[src/rtl/sn74ls669_seq.sv]
// Load/count/complete sequencer for a cascade of sn74ls669 4-bit up/down counters.
// Optional Q_IN shadow checker is built when SN74LS669_SEQ_CHECK_EN is defined.
module sn74ls669_seq #(
   parameter int STAGES = 2
) (
   input  logic                  CLOCK,
   input  logic                  RESETn,
   input  logic                  START,
   input  logic                  DIR,
   input  logic [4*STAGES-1:0]   START_VAL,
   input  logic [4*STAGES-1:0]   STEPS,
   input  logic [4*STAGES-1:0]   Q_IN,
   input  logic                  RCOn_IN,
   output logic                  LOADn,
   output logic                  U_Dn,
   output logic                  ENABLE_Pn,
   output logic                  ENABLE_Tn,
   output logic [4*STAGES-1:0]   DATA,
   output logic                  BUSY,
   output logic                  DONE,
   output logic                  WRAP,
   output logic                  ERR,
   output logic [1:0]            state_dbg
);

   localparam int W = 4 * STAGES;

   typedef enum logic [1:0] {
      S_IDLE = 2'd0,
      S_LOAD = 2'd1,
      S_RUN  = 2'd2,
      S_DONE = 2'd3
   } state_t;

   state_t        state;
   state_t        state_nx;
   logic          start_q;
   logic          accept;
   logic          dir_q;
   logic [W-1:0]  val_q;
   logic [W-1:0]  rem_q;

   // A request is taken once; the following IDLE cycle launches LOAD so the
   // counters load two edges after START is sampled.
   assign accept    = (state == S_IDLE) && START && !start_q;
   assign state_dbg = state;

   always_ff @(posedge CLOCK) begin
      if (!RESETn) begin
         state <= S_IDLE;
      end else begin
         state <= state_nx;
      end
   end

   always_comb begin
      state_nx = state;
      case (state)
         S_IDLE:  if (start_q) state_nx = S_LOAD;
         S_LOAD:  state_nx = (rem_q != '0) ? S_RUN : S_DONE;
         S_RUN:   if (rem_q == W'(1)) state_nx = S_DONE;
         S_DONE:  state_nx = S_IDLE;
         default: state_nx = S_IDLE;
      endcase
   end

   always_ff @(posedge CLOCK) begin
      if (!RESETn) begin
         start_q <= 1'b0;
         dir_q   <= 1'b1;
         val_q   <= '0;
         rem_q   <= '0;
         WRAP    <= 1'b0;
      end else begin
         start_q <= accept;
         if (accept) begin
            dir_q <= DIR;
            val_q <= START_VAL;
            rem_q <= STEPS;
            WRAP  <= 1'b0;
         end else if (state == S_RUN) begin
            rem_q <= rem_q - W'(1);
            // RCOn low in a RUN cycle means this edge carries the chain over
            if (!RCOn_IN) WRAP <= 1'b1;
         end
      end
   end

   // Outputs are registered from the next state so they track the FSM exactly.
   always_ff @(posedge CLOCK) begin
      if (!RESETn) begin
         LOADn     <= 1'b1;
         U_Dn      <= 1'b1;
         ENABLE_Pn <= 1'b1;
         ENABLE_Tn <= 1'b1;
         DATA      <= '0;
         BUSY      <= 1'b0;
         DONE      <= 1'b0;
      end else begin
         LOADn     <= (state_nx != S_LOAD);
         ENABLE_Pn <= (state_nx != S_RUN);
         ENABLE_Tn <= (state_nx != S_RUN);
         BUSY      <= (state_nx == S_LOAD) || (state_nx == S_RUN);
         DONE      <= (state_nx == S_DONE);
         if (state_nx == S_LOAD) begin
            DATA <= val_q;
            U_Dn <= dir_q;
         end
      end
   end

`ifdef SN74LS669_SEQ_CHECK_EN
   logic [W-1:0] shadow_q;
   logic         err_q;

   // Shadow follows the chain: loaded on the load edge, stepped on each count edge.
   always_ff @(posedge CLOCK) begin
      if (!RESETn) begin
         shadow_q <= '0;
         err_q    <= 1'b0;
      end else begin
         if (state == S_LOAD) begin
            shadow_q <= val_q;
         end else if (state == S_RUN) begin
            shadow_q <= dir_q ? shadow_q + W'(1) : shadow_q - W'(1);
         end
         if (accept) begin
            err_q <= 1'b0;
         end else if (((state == S_RUN) || (state == S_DONE)) && (Q_IN != shadow_q)) begin
            err_q <= 1'b1;
         end
      end
   end

   assign ERR = err_q;
`else
   logic unused_q_in;
   assign unused_q_in = ^Q_IN;
   assign ERR         = 1'b0;
`endif

endmodule

[config.mk]
export PLATFORM = asap7
export DESIGN_NAME = sn74ls669_seq
export DESIGN_NICKNAME = d
export VERILOG_FILES = /design/src/rtl/sn74ls669_seq.sv
export SDC_FILE = /design/constraint.sdc
export NUM_CORES = 1
export LEC_CHECK = 0
export ABC_AREA = 1
export BUFFER_PORTS_ARGS = -buffer_cell BUFx2_ASAP7_75t_R
export CAP_MARGIN = 20
export CORE_MARGIN = 1.2
export CORE_UTILIZATION = 53
export CORNER = WC
export DETAILED_ROUTE_END_ITERATION = 12
export PLACE_DENSITY_LB_ADDON = 0.05
export SYNTH_ARGS = -nofsm -noshare
export SYNTH_HDL_FRONTEND = slang
export SYNTH_SLANG_ARGS = --single-unit
[constraint.sdc]
# times in ps, capacitances in fF
create_clock -name CLOCK -period 394 [get_ports CLOCK]
set_clock_uncertainty 5 [all_clocks]
set_input_delay 19.7 -clock CLOCK [delete_from_list [all_inputs] [get_ports CLOCK]]
set_output_delay 19.7 -clock CLOCK [all_outputs]
set_load 2 [all_outputs]
Yosys cells after proc, flatten, opt, wreduce, memory -nomap -nowiden
Index checks and enable logic that the tools add are counted.
{"block": "totals", "in_bits": 29, "regBits": 34}
{"block": "classes", "muxes": 6, "eq_ne": 9, "n_addsub": 1, "n_reduce_logical": 9, "bitwise_logic": 2}
{"operator": "two-way mux 8 bit", "n": 2}
{"operator": "== test 2 bit, second input constant", "n": 4}
{"operator": "== test 8 x 1 -> 1 bit, second input constant", "n": 1}
{"operator": "case mux 2 bit (4 select lines)", "n": 1}
{"operator": "nonzero test 8 bit", "n": 1}
{"operator": "subtractor 8 x 1 -> 8 bit, second input constant", "n": 1}
{"operator": "== test 2 x 1 -> 1 bit, second input constant", "n": 2}
{"operator": "two-way mux 2 bit", "n": 2}
{"operator": "logical AND 1 bit", "n": 2}
{"operator": "logical NOT 2 bit", "n": 1}
{"operator": "inequality test 2 x 1 -> 1 bit, second input constant", "n": 1}
{"operator": "inequality test 2 bit, second input constant", "n": 1}
{"operator": "inverter 1 bit", "n": 2}
{"operator": "AND reduction 2 bit", "n": 1}
{"operator": "nonzero test 2 bit", "n": 1}
{"operator": "OR reduction 2 bit", "n": 1}
{"operator": "logical NOT 1 bit", "n": 1}
{"operator": "logical OR 1 bit", "n": 1}
{"operator": "two-way mux 1 bit", "n": 1}

Depth between registers and ports, before layout
Gate-level depths: netlist of run 1.
{"block": "logic_depth", "depth_word": 5, "depth_mapped": 6, "depth_no_buf": 6}

Worst setup path after synthesis of run 1
OpenSTA, ideal clock, no wires.
{"block": "synth_path", "path_type": "reg2reg", "from": "register state[1] (netlist: state_dbg[1])", "to": "register DATA[0]", "arrival_ps": 292.4, "path_stages_with_launch": 6, "required_time_ps": 360.6, "n_path_buf": 1, "slack_ps": 68.3, "cell_sequence": "DFFHQNx1 > NAND2x2 > NOR2x1 > BUFx3 > INVx2 > OA21x2"}
{"block": "synth_between", "elab_chain_cells": 3, "elab_cells_between_ends": 8}
{"element": "start, declared", "line": "35", "text": "state_t state;"}
{"element": "start signal, assigned", "line": "52", "text": "state <= state_nx;"}
{"element": "== test 2 bit (tied with other cells)", "line": "58", "text": "case (state)"}
{"element": "case mux 2 bit (4 select lines) (*)", "line": "58"}
{"element": "== test 2 x 1 -> 1 bit (*)", "line": "105", "text": "if (state_nx == S_LOAD) begin"}
{"element": "end signal, assigned", "line": "106", "text": "DATA <= val_q;"}
{"element": "end, declared", "line": "18", "text": "output logic [4*STAGES-1:0] DATA,"}
Every way passes the cells marked *; elsewhere a longest branch is shown, timed or not.
A chain may end at the register's enable or synchronous reset.

Worst setup path in the final report of run 1
{"block": "layout_path", "from": "register state[0] (netlist: state_dbg[0])", "to": "register rem_q[1]"}
{"block": "layout_between", "elab_chain_cells": 4, "elab_cells_between_ends": 6}
{"element": "logical NOT 2 bit", "line": "45", "text": "assign accept = (state == S_IDLE) && START && !start_q;"}
{"element": "logical AND 1 bit (2 in series)", "line": "45"}
{"element": "two-way mux 8 bit or nonzero test 2 bit (tied branches)"}
{"element": "end signal, assigned", "line": "82", "text": "rem_q <= rem_q - W'(1);"}
{"element": "end, declared", "line": "41", "text": "logic [W-1:0] rem_q;"}
Parallel ways exist; a longest one is shown, timed or not.

==> qor_table.md, run 1 <==
| Quantity | Value | Unit |
|---|---|---|
| Syn avg cell area | 0.130 | sq um |
| Worst slack at placement | 44.0 | ps |
| YS warnings | 1 | - |
| Area growth from synthesis to layout | 27.3 | % |
| Total wire length after detailed routing | 415 | microns |
| Antenna-violating nets left | 0 | - |
| Number of nets in the synthesized netlist | 209 | - |
| Total clock buffers created by CTS | 5 | - |
| Maximum buffer depth of the clock tree | 2 | - |
| Number of different library cells in the post-synthesis netlist | 25 | - |
| Setup repair after global routing missed its margin | false | - |
| Share of the core filled with cells in the final layout | 69.6 | % |
| Number of max-slew violations in the final report | 0 | - |
| Area fraction in compound gates after synthesis | 29.0 | % |
| Fin nets | 280 | - |
| Overflow after GRT | 0 | - |
| Vertical die dimension | 9.04 | microns |
| Critical Setup Path Class | reg2reg | - |
| H-tree level count | 2 | - |
| Width of the die | 9.04 | microns |
| Max frequency | 2770 | MHz |
| Pwr/cell area | 6980 | nW/um^2 |
| Adder-cell share of the synthesized area | 0 | % |
| Leakage Power | 352 | nW |
| Highest fanout seen on the critical path | 7 | - |
| Vias per Instance | 5.63 | - |
| Element type at the critical path start | flop | - |
| Detailed-router iteration count before antenna repair | 2 | - |
| Finish-stage setup viols | 0 | - |
| FF-to-FF path depth | 5 | - |
| Row count | 24 | - |
| Global-route wire length before repair | 695 | microns |
| Starting Density | 54.7 | % |
| Tightest Pin Transition | 130 | ps |
| Depth of the worst hold-timing path | 6 | - |
| Combined area of all synthesized cells | 23.4 | sq um |
| Setup total negative slack | 0 | ps |
| Max-slew headroom | 59.2 | % |
| Buffers on Ports | 37 | - |
| Simple-Gate Fraction of Synth Area | 13.9 | % |
| Worst Min Path Start | STEPS[7] | - |
| Root cell of the clock tree | BUFx2_ASAP7_75t_R | - |
| Total vias in the final route | 1690 | - |
| Parity-gate share of the synthesized area counting xor and xnor cells | 2.06 | % |
| Die outline area | 81.7 | sq um |
| Vias in the first global route | 1657 | - |
| Antenna cell count | 0 | - |
| Combinational family with the most area after synthesis | compound AO/OA/AOI/OAI gates | - |
| Worst reg2reg path startpoint | state_dbg[0]$_SDFF_PN0_ | - |
| Count of state elements after synthesis | 34 | - |
| Clk sink count | 34 | - |
| Shortest clock period the worst path allows after layout | 361 | ps |
| Proportion of layout cells with a drive suffix above 1 | 50.4 | % |
| Sort of element at the end of the critical path | flop | - |
| Endpoint required time on the critical path | 444 | ps |
| Number of instances in the synthesized netlist | 180 | - |
| Most instantiated flip-flop cell in the synthesis netlist | DFFHQNx1_ASAP7_75t_R | - |
| Mean routed wirelength per cell | 1.38 | microns |
| Clock network latency to the later pin of the worst-skew pair | 78 | ps |
| Total chip power | 207 | uW |
| Core region area | 42.7 | sq um |
| Class of the tightest hold or removal check | in2reg | - |
| Post-route DRC | 0 | - |
| CTS tree | built | - |
| Number of max-cap violations | 0 | - |
| Number of ports placed on the die boundary | 47 | - |
| Total global routing track utilization | 6.88 | % |
| Iteration-0 DRC count of the detailed router | 23 | - |
| Share of the clock period used by the worst path after layout | 91.7 | % |
| Share of flip-flops with an asynchronous set or reset after synthesis | 0 | % |
| Outcome | complete, no violations | - |
| Detail Placement HPWL | 314 | microns |
| Maximum number of pins on one net before global-route repair | 15 | - |
| Data arrival time of the critical path | 412 | ps |
| Clock-pin transition on the worst setup and hold timing paths | 51 | ps |
| Worst Setup SP | state_dbg[0]$_SDFF_PN0_ | - |
| Maximum VDD drop | 0.00151 | V |
| Final worst-path setup slack | 32.5 | ps |
| Total count of hold-check failures in the final report | 0 | - |
| Share of the yosys chip area belonging to registers | 42.4 | % |
| Last weighted congestion value of the routability-driven placer | 0.503 | - |
[synthesized netlist by cell type (4+ instances only)]
master                number  area [sq um]
DFFHQNx1_ASAP7_75t_R      34          9.91
NOR2x1_ASAP7_75t_R         6         0.525
AO21x1_ASAP7_75t_R         4         0.350
NAND2x1_ASAP7_75t_R       12          1.05
OA21x2_ASAP7_75t_R        21          2.14
AOI21x1_ASAP7_75t_R       14          1.63
OAI21x1_ASAP7_75t_R        9          1.05
BUFx6f_ASAP7_75t_R         4         0.583
INVx2_ASAP7_75t_R          5         0.292
INVx1_ASAP7_75t_R         36          1.57
AO22x2_ASAP7_75t_R         8          1.17
[placed cells by master, fill, tap and decap left out, drive strengths merged, types with 2 or more instances in the layout]
cell type / n
XOR2: 3
DFFHQN: 34
INV: 44
BUF: 79
AOI22: 2
AO22: 9
AO21: 4
NAND2: 15
OR3: 2
AND3: 2
NOR2: 8
AND2: 3
OAI21: 9
OA21: 21
AOI21: 14
[stage by stage]
stage / hold WS (ps) / area [sq um] / instances
6_report: 7.71 / 29.7 / 300
5_1_grt: 0.559 / 29.7 / 300
3_5_place_dp: 51.5 / 26.8 / 260
3_3_place_gp: 51.3 / 26.8 / 260
2_1_floorplan: 23.9 / 23.4 / 180
4_1_cts: 2.29 / 29.7 / 299
[report_power, final]
part	internal [mW]	switching [mW]
clock	0.0155	0.0279
sequential	0.0931	0.00519
combinational	0.0303	0.0350
[sequential cells by signal, summed over array words and instances (netlist names), 2 cells and up]
signal and cells:
val_q 8, state_dbg 2, rem_q 8, DATA 8
[cell families after synthesis]
kind of cell	after synthesis
xor+xnor	3
compound gates	59
flops	34
other cells	1
buf+inv	51
simple gates	32
[layer usage]
layer | track usage [%] | up-vias | part of all wire (%) | wire length, microns
M1 | - | 704 | - | -
M2 | 13.7 | 897 | 39 | 163
M3 | 13.2 | 64 | 47 | 194
M4 | 3.52 | 25 | 9.6 | 40
M5 | 3.29 | 0 | 4.3 | 18
M6 | 0 | 0 | 0 | 0
M7 | 0 | - | 0 | 0
[worst paths after layout]
kind                      endpoint  slack [ps]
min reg2reg      U_Dn$_SDFFE_PN1P_          76
max reg2reg  rem_q[1]$_SDFFE_PN0P_          33
max          rem_q[1]$_SDFFE_PN0P_          33
min          rem_q[7]$_SDFFE_PN0P_           8
[what timing repair did]
item / CTS / global route
gates resized for setup: 0 / 0
endpoints found under the setup margin: 0 / 0
setup buffers: 0 / 0
hold buffers: 31 / 1
endpoints found under the hold margin: 23 / 1
[layout make-up]
class,instances,area (sq um)
clock buffer,6,0.481
sequential,34,9.91
clock inverter,2,0.146
tap,48,1.40
timing repair buffer,73,5.32
fill,238,13.0
inverter,42,1.94
multi-input combinational,94,10.5
tie,1,0.0437
[worst max-delay path, stage by stage (launching register included)]
cell and delay (ps):
DFFHQNx1_ASAP7_75t_R 118, INVx3_ASAP7_75t_R 32, AO21x1_ASAP7_75t_R 78, INVx2_ASAP7_75t_R 43, AO21x1_ASAP7_75t_R 44, AOI21x1_ASAP7_75t_R 18
Note: power is estimated with default switching activity, not from simulation.
==> run 2: changes to the inputs <==
--- a/config.mk
+++ b/config.mk
@@ -12,6 +12,7 @@
 export CORE_UTILIZATION = 53
 export CORNER = WC
 export DETAILED_ROUTE_END_ITERATION = 12
+export GPL_TIMING_DRIVEN = 0
 export PLACE_DENSITY_LB_ADDON = 0.05
 export SYNTH_ARGS = -nofsm -noshare
 export SYNTH_HDL_FRONTEND = slang
==> run 2 against run 1 <==
Worst hold slack improved by 2.1 ps. Sequential cell count unchanged. Fmax decreased by 1.1%. Global-route usage increased by 0.27 points. Largest cell class unchanged.
==> qor_table.md, run 2 (same netlist as run 1, synthesis figures left out) <==
| Quantity | Value | Unit |
|---|---|---|
| Number of max-cap violations | 0 | - |
| Worst path slowest cell | DFFHQNx1_ASAP7_75t_R | - |
| Leakage Power | 392 | nW |
| Total chip power | 239 | uW |
| Highest fanout seen on the critical path | 5 | - |
| Maximum VDD drop | 0.00247 | V |
| Finish-stage setup viols | 0 | - |
| Total clock buffers created by CTS | 5 | - |
| Most Crowded Layer GR | M3 | - |
| CTS tree | built | - |
| Width of the die | 9.04 | microns |
| Overflow after GRT | 0 | - |
| Biggest registers after layout | DATA: 8 flops, rem_q: 8 flops, val_q: 8 flops | - |
| Fin nets | 289 | - |
| Last weighted congestion value of the routability-driven placer | 0.502 | - |
| Filler instances | 222 | - |
| Critical Setup Path Class | reg2reg | - |
| Maximum buffer depth of the clock tree | 2 | - |
| Worst hold-check slack | 9.78 | ps |
| Tightest Pin Transition | 104 | ps |
| Share of the core filled with cells in the final layout | 73.1 | % |
| Total vias in the final route | 1699 | - |
| Global-route wire length before repair | 730 | microns |
| Iteration-0 DRC count of the detailed router | 9 | - |
| Die outline area | 81.7 | sq um |
| Clk sink count | 34 | - |
| Instance area after placement | 27.5 | sq um |
| M2 Use GR | 14.4 | % |
| Final worst-path setup slack | 28.3 | ps |
| Starting Density | 54.7 | % |
| Max frequency | 2730 | MHz |
| Detailed-router iteration count before antenna repair | 2 | - |
| Proportion of layout cells with a drive suffix above 1 | 52.1 | % |
| Sort of element at the end of the critical path | flop | - |
| Worst slack at placement | 39.3 | ps |
| Clock network latency to the later pin of the worst-skew pair | 77 | ps |
| Element type at the critical path start | flop | - |
| Setup repair after global routing missed its margin | false | - |
| Max-slew headroom | 67.6 | % |
| Data arrival time of the critical path | 419 | ps |
| Core region area | 42.7 | sq um |
| GR Layer Usage M3 | 14.4 | % |
| Clock-pin transition on the worst setup and hold timing paths | 49 | ps |
| Cell chain of the critical path | NAND2x2 > NOR2x2 > INVx2 > OAI21x1 > AO21x1 > AOI21x1 > BUFx2 | - |
| Total wire length after detailed routing | 426 | microns |
| Row count | 24 | - |
| Worst path max stage delay | 125 | ps |
| Placed Cells incl. Taps | 265 | - |
| Total count of hold-check failures in the final report | 0 | - |
| Total global routing track utilization | 7.14 | % |
| Root cell of the clock tree | BUFx2_ASAP7_75t_R | - |
| Shortest clock period the worst path allows after layout | 366 | ps |
| H-tree level count | 2 | - |
| Area growth from synthesis to layout | 33.6 | % |
| Detail Placement HPWL | 317 | microns |
| Most common cell after layout, fill and taps aside | BUFx2_ASAP7_75t_R | - |
| Outcome | complete, no violations | - |
| Leading cell types in the layout, fill and taps excluded | BUFx2_ASAP7_75t_R, INVx1_ASAP7_75t_R, DFFHQNx1_ASAP7_75t_R, OA21x2_ASAP7_75t_R, AOI21x1_ASAP7_75t_R | - |
| Pwr/cell area | 7640 | nW/um^2 |
| Vias per Instance | 5.50 | - |
| Number of ports placed on the die boundary | 47 | - |
| Post-route DRC | 0 | - |
| Final cell count without fillers | 309 | - |
| Mean routed wirelength per cell | 1.38 | microns |
| Antenna-violating nets left | 0 | - |
| Class of the tightest hold or removal check | in2reg | - |
| Buffers on Ports | 37 | - |
| M4 track demand over resource in global routing | 2.90 | % |
| Share of the clock period used by the worst path after layout | 92.8 | % |
| Number of max-slew violations in the final report | 0 | - |
| Non-Filler Cell Area, Final | 31.2 | sq um |
| Maximum number of pins on one net before global-route repair | 12 | - |
| Setup total negative slack | 0 | ps |
| Vias in the first global route | 1785 | - |
| Vertical die dimension | 9.04 | microns |
| Antenna cell count | 0 | - |
| Endpoint required time on the critical path | 448 | ps |
run 2: changes by cell type in the layout (fill, tap and decap cells not counted):
cell                previous run  this run
BUFx24_ASAP7_75t_R             0         1
BUFx3_ASAP7_75t_R              0         2
BUFx10_ASAP7_75t_R             0         1
INVx3_ASAP7_75t_R              3         1
BUFx2_ASAP7_75t_R             78        81
BUFx6f_ASAP7_75t_R             0         4
run 2: layout make-up:
class                   count  area (sq um)  area share (%)
plain buffers               9         0.977            3.13
clock buffers               8          1.12            3.60
inverters                  42          1.94            6.21
multi-input cells          94          10.5            33.6
flip-flops and latches     34          9.91            31.8
well taps                  48          1.40            4.49
tie cells                   1        0.0437           0.140
repair buffers             73          5.32            17.1
run 2: path summary, 6_finish.rpt:
path,from,endpoint,slack [ps],cells past startpoint
max,state_dbg[1]$_SDFF_PN0_,rem_q[3]$_SDFFE_PN0P_,28,7
max reg2reg,state_dbg[1]$_SDFF_PN0_,rem_q[3]$_SDFFE_PN0P_,28,7
min,STEPS[7],rem_q[7]$_SDFFE_PN0P_,10,6
min reg2reg,dir_q$_SDFFE_PN1P_,U_Dn$_SDFFE_PN1P_,76,1
run 2: critical path, delay by kind of cell (launching register included):
| family | cells | cell delay [ps] |
|---|---|---|
| compound gates | 3 | 75 |
| flops | 1 | 125 |
| buf+inv | 2 | 61 |
| simple gates | 2 | 80 |
run 2: what timing repair did:
item / 4_1_cts / 5_1_grt
hold buffers: 36 / 0
setup buffers: 0 / 0
resized for setup: 0 / 0
hold endpoints to repair: 21 / 0
run 2: layer usage:
| layer | wire [microns] | share of wire (%) |
|---|---|---|
| M7 | 0 | 0 |
| M6 | 0 | 0 |
| M5 | 18 | 4.2 |
| M4 | 36 | 8.5 |
| M3 | 208 | 49 |
| M2 | 162 | 38 |
run 2: power breakdown:
group | switching, mW | internal [mW]
clock | 0.0276 | 0.0419
combinational | 0.0360 | 0.0340
sequential | 0.00551 | 0.0931
total | 0.0691 | 0.169
==> run 3: changes to the inputs <==
--- a/config.mk
+++ b/config.mk
@@ -9,7 +9,7 @@
 export BUFFER_PORTS_ARGS = -buffer_cell BUFx2_ASAP7_75t_R
 export CAP_MARGIN = 20
 export CORE_MARGIN = 1.2
-export CORE_UTILIZATION = 53
+export CORE_UTILIZATION = 25
 export CORNER = WC
 export DETAILED_ROUTE_END_ITERATION = 12
 export GPL_TIMING_DRIVEN = 0
==> run 3 against run 2 <==
Count of clock-buffer cells in the layout shrank 2. Sequential cell count is the same. Die area grew 78%. Fmax shrank 0.47%. Core utilization shrank 39 points. Sequential share of layout area shrank 0.074 points. Worst hold slack lost 0.23 ps. Final area grew 0.23%. Critical endpoint is now rem_q[5]$_SDFFE_PN0P_.
==> qor_table.md, run 3 (same netlist as run 1, synthesis figures left out) <==
| Quantity | Value | Unit |
|---|---|---|
| Worst Setup SP | state_dbg[1]$_SDFF_PN0_ | - |
| Worst path slowest cell | DFFHQNx1_ASAP7_75t_R | - |
| Mean routed wirelength per cell | 1.42 | microns |
| Iteration-0 DRC count of the detailed router | 25 | - |
| H-tree level count | 2 | - |
| Crit path top cell by count | AOI21x1_ASAP7_75t_R | - |
| Depth of the worst hold-timing path | 4 | - |
| Cell type group with the largest total delay on the critical path | flip-flops | - |
| Clock network latency to the later pin of the worst-skew pair | 78 | ps |
| Biggest registers after layout | DATA: 8 flops, rem_q: 8 flops, val_q: 8 flops | - |
| Vias per Instance | 5.04 | - |
| Overflow after GRT | 0 | - |
| Most common cell after layout, fill and taps aside | BUFx2_ASAP7_75t_R | - |
| Root cell of the clock tree | BUFx2_ASAP7_75t_R | - |
| Max frequency | 2720 | MHz |
| Highest fanout seen on the critical path | 10 | - |
| Placed Cells incl. Taps | 287 | - |
| Number of cells on the critical path | 7 | - |
| CTS tree | built | - |
| Tightest Pin Transition | 109 | ps |
| Total global routing track utilization | 4.24 | % |
| Detail Placement HPWL | 352 | microns |
| Instance area after placement | 28.1 | sq um |
| Worst path max stage delay | 127 | ps |
| Leading cell types in the layout, fill and taps excluded | BUFx2_ASAP7_75t_R, INVx1_ASAP7_75t_R, DFFHQNx1_ASAP7_75t_R, OA21x2_ASAP7_75t_R, AOI21x1_ASAP7_75t_R | - |
| Cell chain of the critical path | NAND2x2 > NOR2x2 > BUFx6f > AOI21x1 > OAI21x1 > AOI21x1 > BUFx2 | - |
| Antenna cell count | 0 | - |
| Area growth from synthesis to layout | 33.9 | % |
| Proportion of layout cells with a drive suffix above 1 | 51.9 | % |
| Maximum buffer depth of the clock tree | 2 | - |
| Die outline area | 146 | sq um |
| Detailed-router iteration count before antenna repair | 2 | - |
| Number of max-cap violations | 0 | - |
| Post-route DRC | 0 | - |
| Multi-input logic area | 10.5 | sq um |
| Filler instances | 490 | - |
| Critical Setup Path Class | reg2reg | - |
| Fin nets | 288 | - |
| Leakage Power | 378 | nW |
| Post-CTS resize count | 0 | - |
| Clk sink count | 34 | - |
| Last weighted congestion value of the routability-driven placer | 0.522 | - |
| Sort of element at the end of the critical path | flop | - |
| Width of the die | 12.1 | microns |
| Post-CTS setup buffer count | 0 | - |
| Vias in the first global route | 1711 | - |
| Starting Density | 25.7 | % |
| Buffers on Ports | 37 | - |
| Share of the clock period used by the worst path after layout | 93.2 | % |
| FF-to-FF path depth | 7 | - |
| Non-Filler Cell Area, Final | 31.3 | sq um |
| Worst Min Path Start | START_VAL[3] | - |
| Antenna-violating nets left | 0 | - |
| Total count of hold-check failures in the final report | 0 | - |
| Total vias in the final route | 1664 | - |
| Finish-stage setup viols | 0 | - |
| Global-route wire length before repair | 792 | microns |
| Row count | 35 | - |
| Clock-pin transition on the worst setup and hold timing paths | 55 | ps |
| Data arrival time of the critical path | 423 | ps |
| Number of max-slew violations in the final report | 0 | - |
| Total clock buffers created by CTS | 5 | - |
| Outcome | complete, no violations | - |
| CP bufs+invs | 2 | - |
| Total wire length after detailed routing | 470 | microns |
| Setup repair after global routing missed its margin | false | - |
| Setup total negative slack | 0 | ps |
| Core region area | 90.8 | sq um |
| Pwr/cell area | 6800 | nW/um^2 |
| Maximum VDD drop | 0.00150 | V |
| Vertical die dimension | 12.1 | microns |
| Max-slew headroom | 65.9 | % |
| Capture instance of the worst register-to-register path | rem_q[5]$_SDFFE_PN0P_ | - |
| Final cell count without fillers | 330 | - |
| Shortest clock period the worst path allows after layout | 367 | ps |
| Maximum number of pins on one net before global-route repair | 12 | - |
| Register Area | 9.91 | sq um |
| Worst reg2reg path startpoint | state_dbg[1]$_SDFF_PN0_ | - |
| Number of ports placed on the die boundary | 47 | - |
| Register-to-register setup slack | 27 | ps |
| Capture endpoint of the worst hold path | val_q[3]$_SDFFE_PN0P_ | - |
| Element type at the critical path start | flop | - |
| Class of the tightest hold or removal check | in2reg | - |
| Endpoint required time on the critical path | 449 | ps |
run 3: per-layer routing:
metal,routed length (microns),track usage (%),share of wire [%]
M7,0,0,0
M6,0,0,0
M5,26,1.73,5.5
M4,28,1.97,6.0
M3,196,7.43,42
M2,219,9.78,47
run 3: power breakdown:
group | leakage [nW] | switching [mW] | total (mW) | internal (mW)
sequential | 94.1 | 0.00546 | 0.0987 | 0.0931
clock | 8.72 | 0.0288 | 0.0443 | 0.0155
combinational | 275 | 0.0356 | 0.0696 | 0.0337
total | 378 | 0.0698 | 0.213 | 0.142
run 3: final cells by class:
cell class | count | share of cell area, %
clock buffers | 6 | 1.54
well taps | 70 | 6.53
inverters | 42 | 6.20
flip-flops and latches | 34 | 31.7
repair buffers | 72 | 16.8
clock inverters | 2 | 0.466
tie cells | 1 | 0.140
plain buffers | 9 | 3.12
multi-input cells | 94 | 33.5
run 3: how the worst max path moves through the flow:
stage / to / slack (ps)
floorplan: DATA[0]$_SDFFE_PN0P_ / 68
global placement: DATA[2]$_SDFFE_PN0P_ / 38
detailed placement: DATA[3]$_SDFFE_PN0P_ / 39
CTS: rem_q[5]$_SDFFE_PN0P_ / 27
global route: rem_q[5]$_SDFFE_PN0P_ / 13
finish: rem_q[5]$_SDFFE_PN0P_ / 27
run 3: worst register-to-register path: stages (launching register included):
cell	delay [ps]
DFFHQNx1_ASAP7_75t_R	127
NAND2x2_ASAP7_75t_R	46
NOR2x2_ASAP7_75t_R	36
BUFx6f_ASAP7_75t_R	43
AOI21x1_ASAP7_75t_R	26
OAI21x1_ASAP7_75t_R	21
AOI21x1_ASAP7_75t_R	18
BUFx2_ASAP7_75t_R	31
run 3: through the flow:
| stage | setup WS [ps] | utilization, % | hold WS [ps] | total power [mW] |
|---|---|---|---|---|
| after floorplan | 68.3 | - | 23.9 | 0.155 |
| after global placement | 38.3 | 30.9 | 51.3 | 0.168 |
| after detailed placement | 38.9 | 30.9 | 51.4 | 0.167 |
| after CTS | 26.8 | 34.4 | 4.10 | 0.216 |
| after global routing | 12.7 | 34.4 | 2.16 | 0.222 |
| final | 26.6 | 34.4 | 9.55 | 0.213 |
run 3: what timing repair did:
item                                    4_1_cts  5_1_grt
endpoints found under the hold margin        20        0
endpoints found under the setup margin        0        0
hold buffers                                 35        0
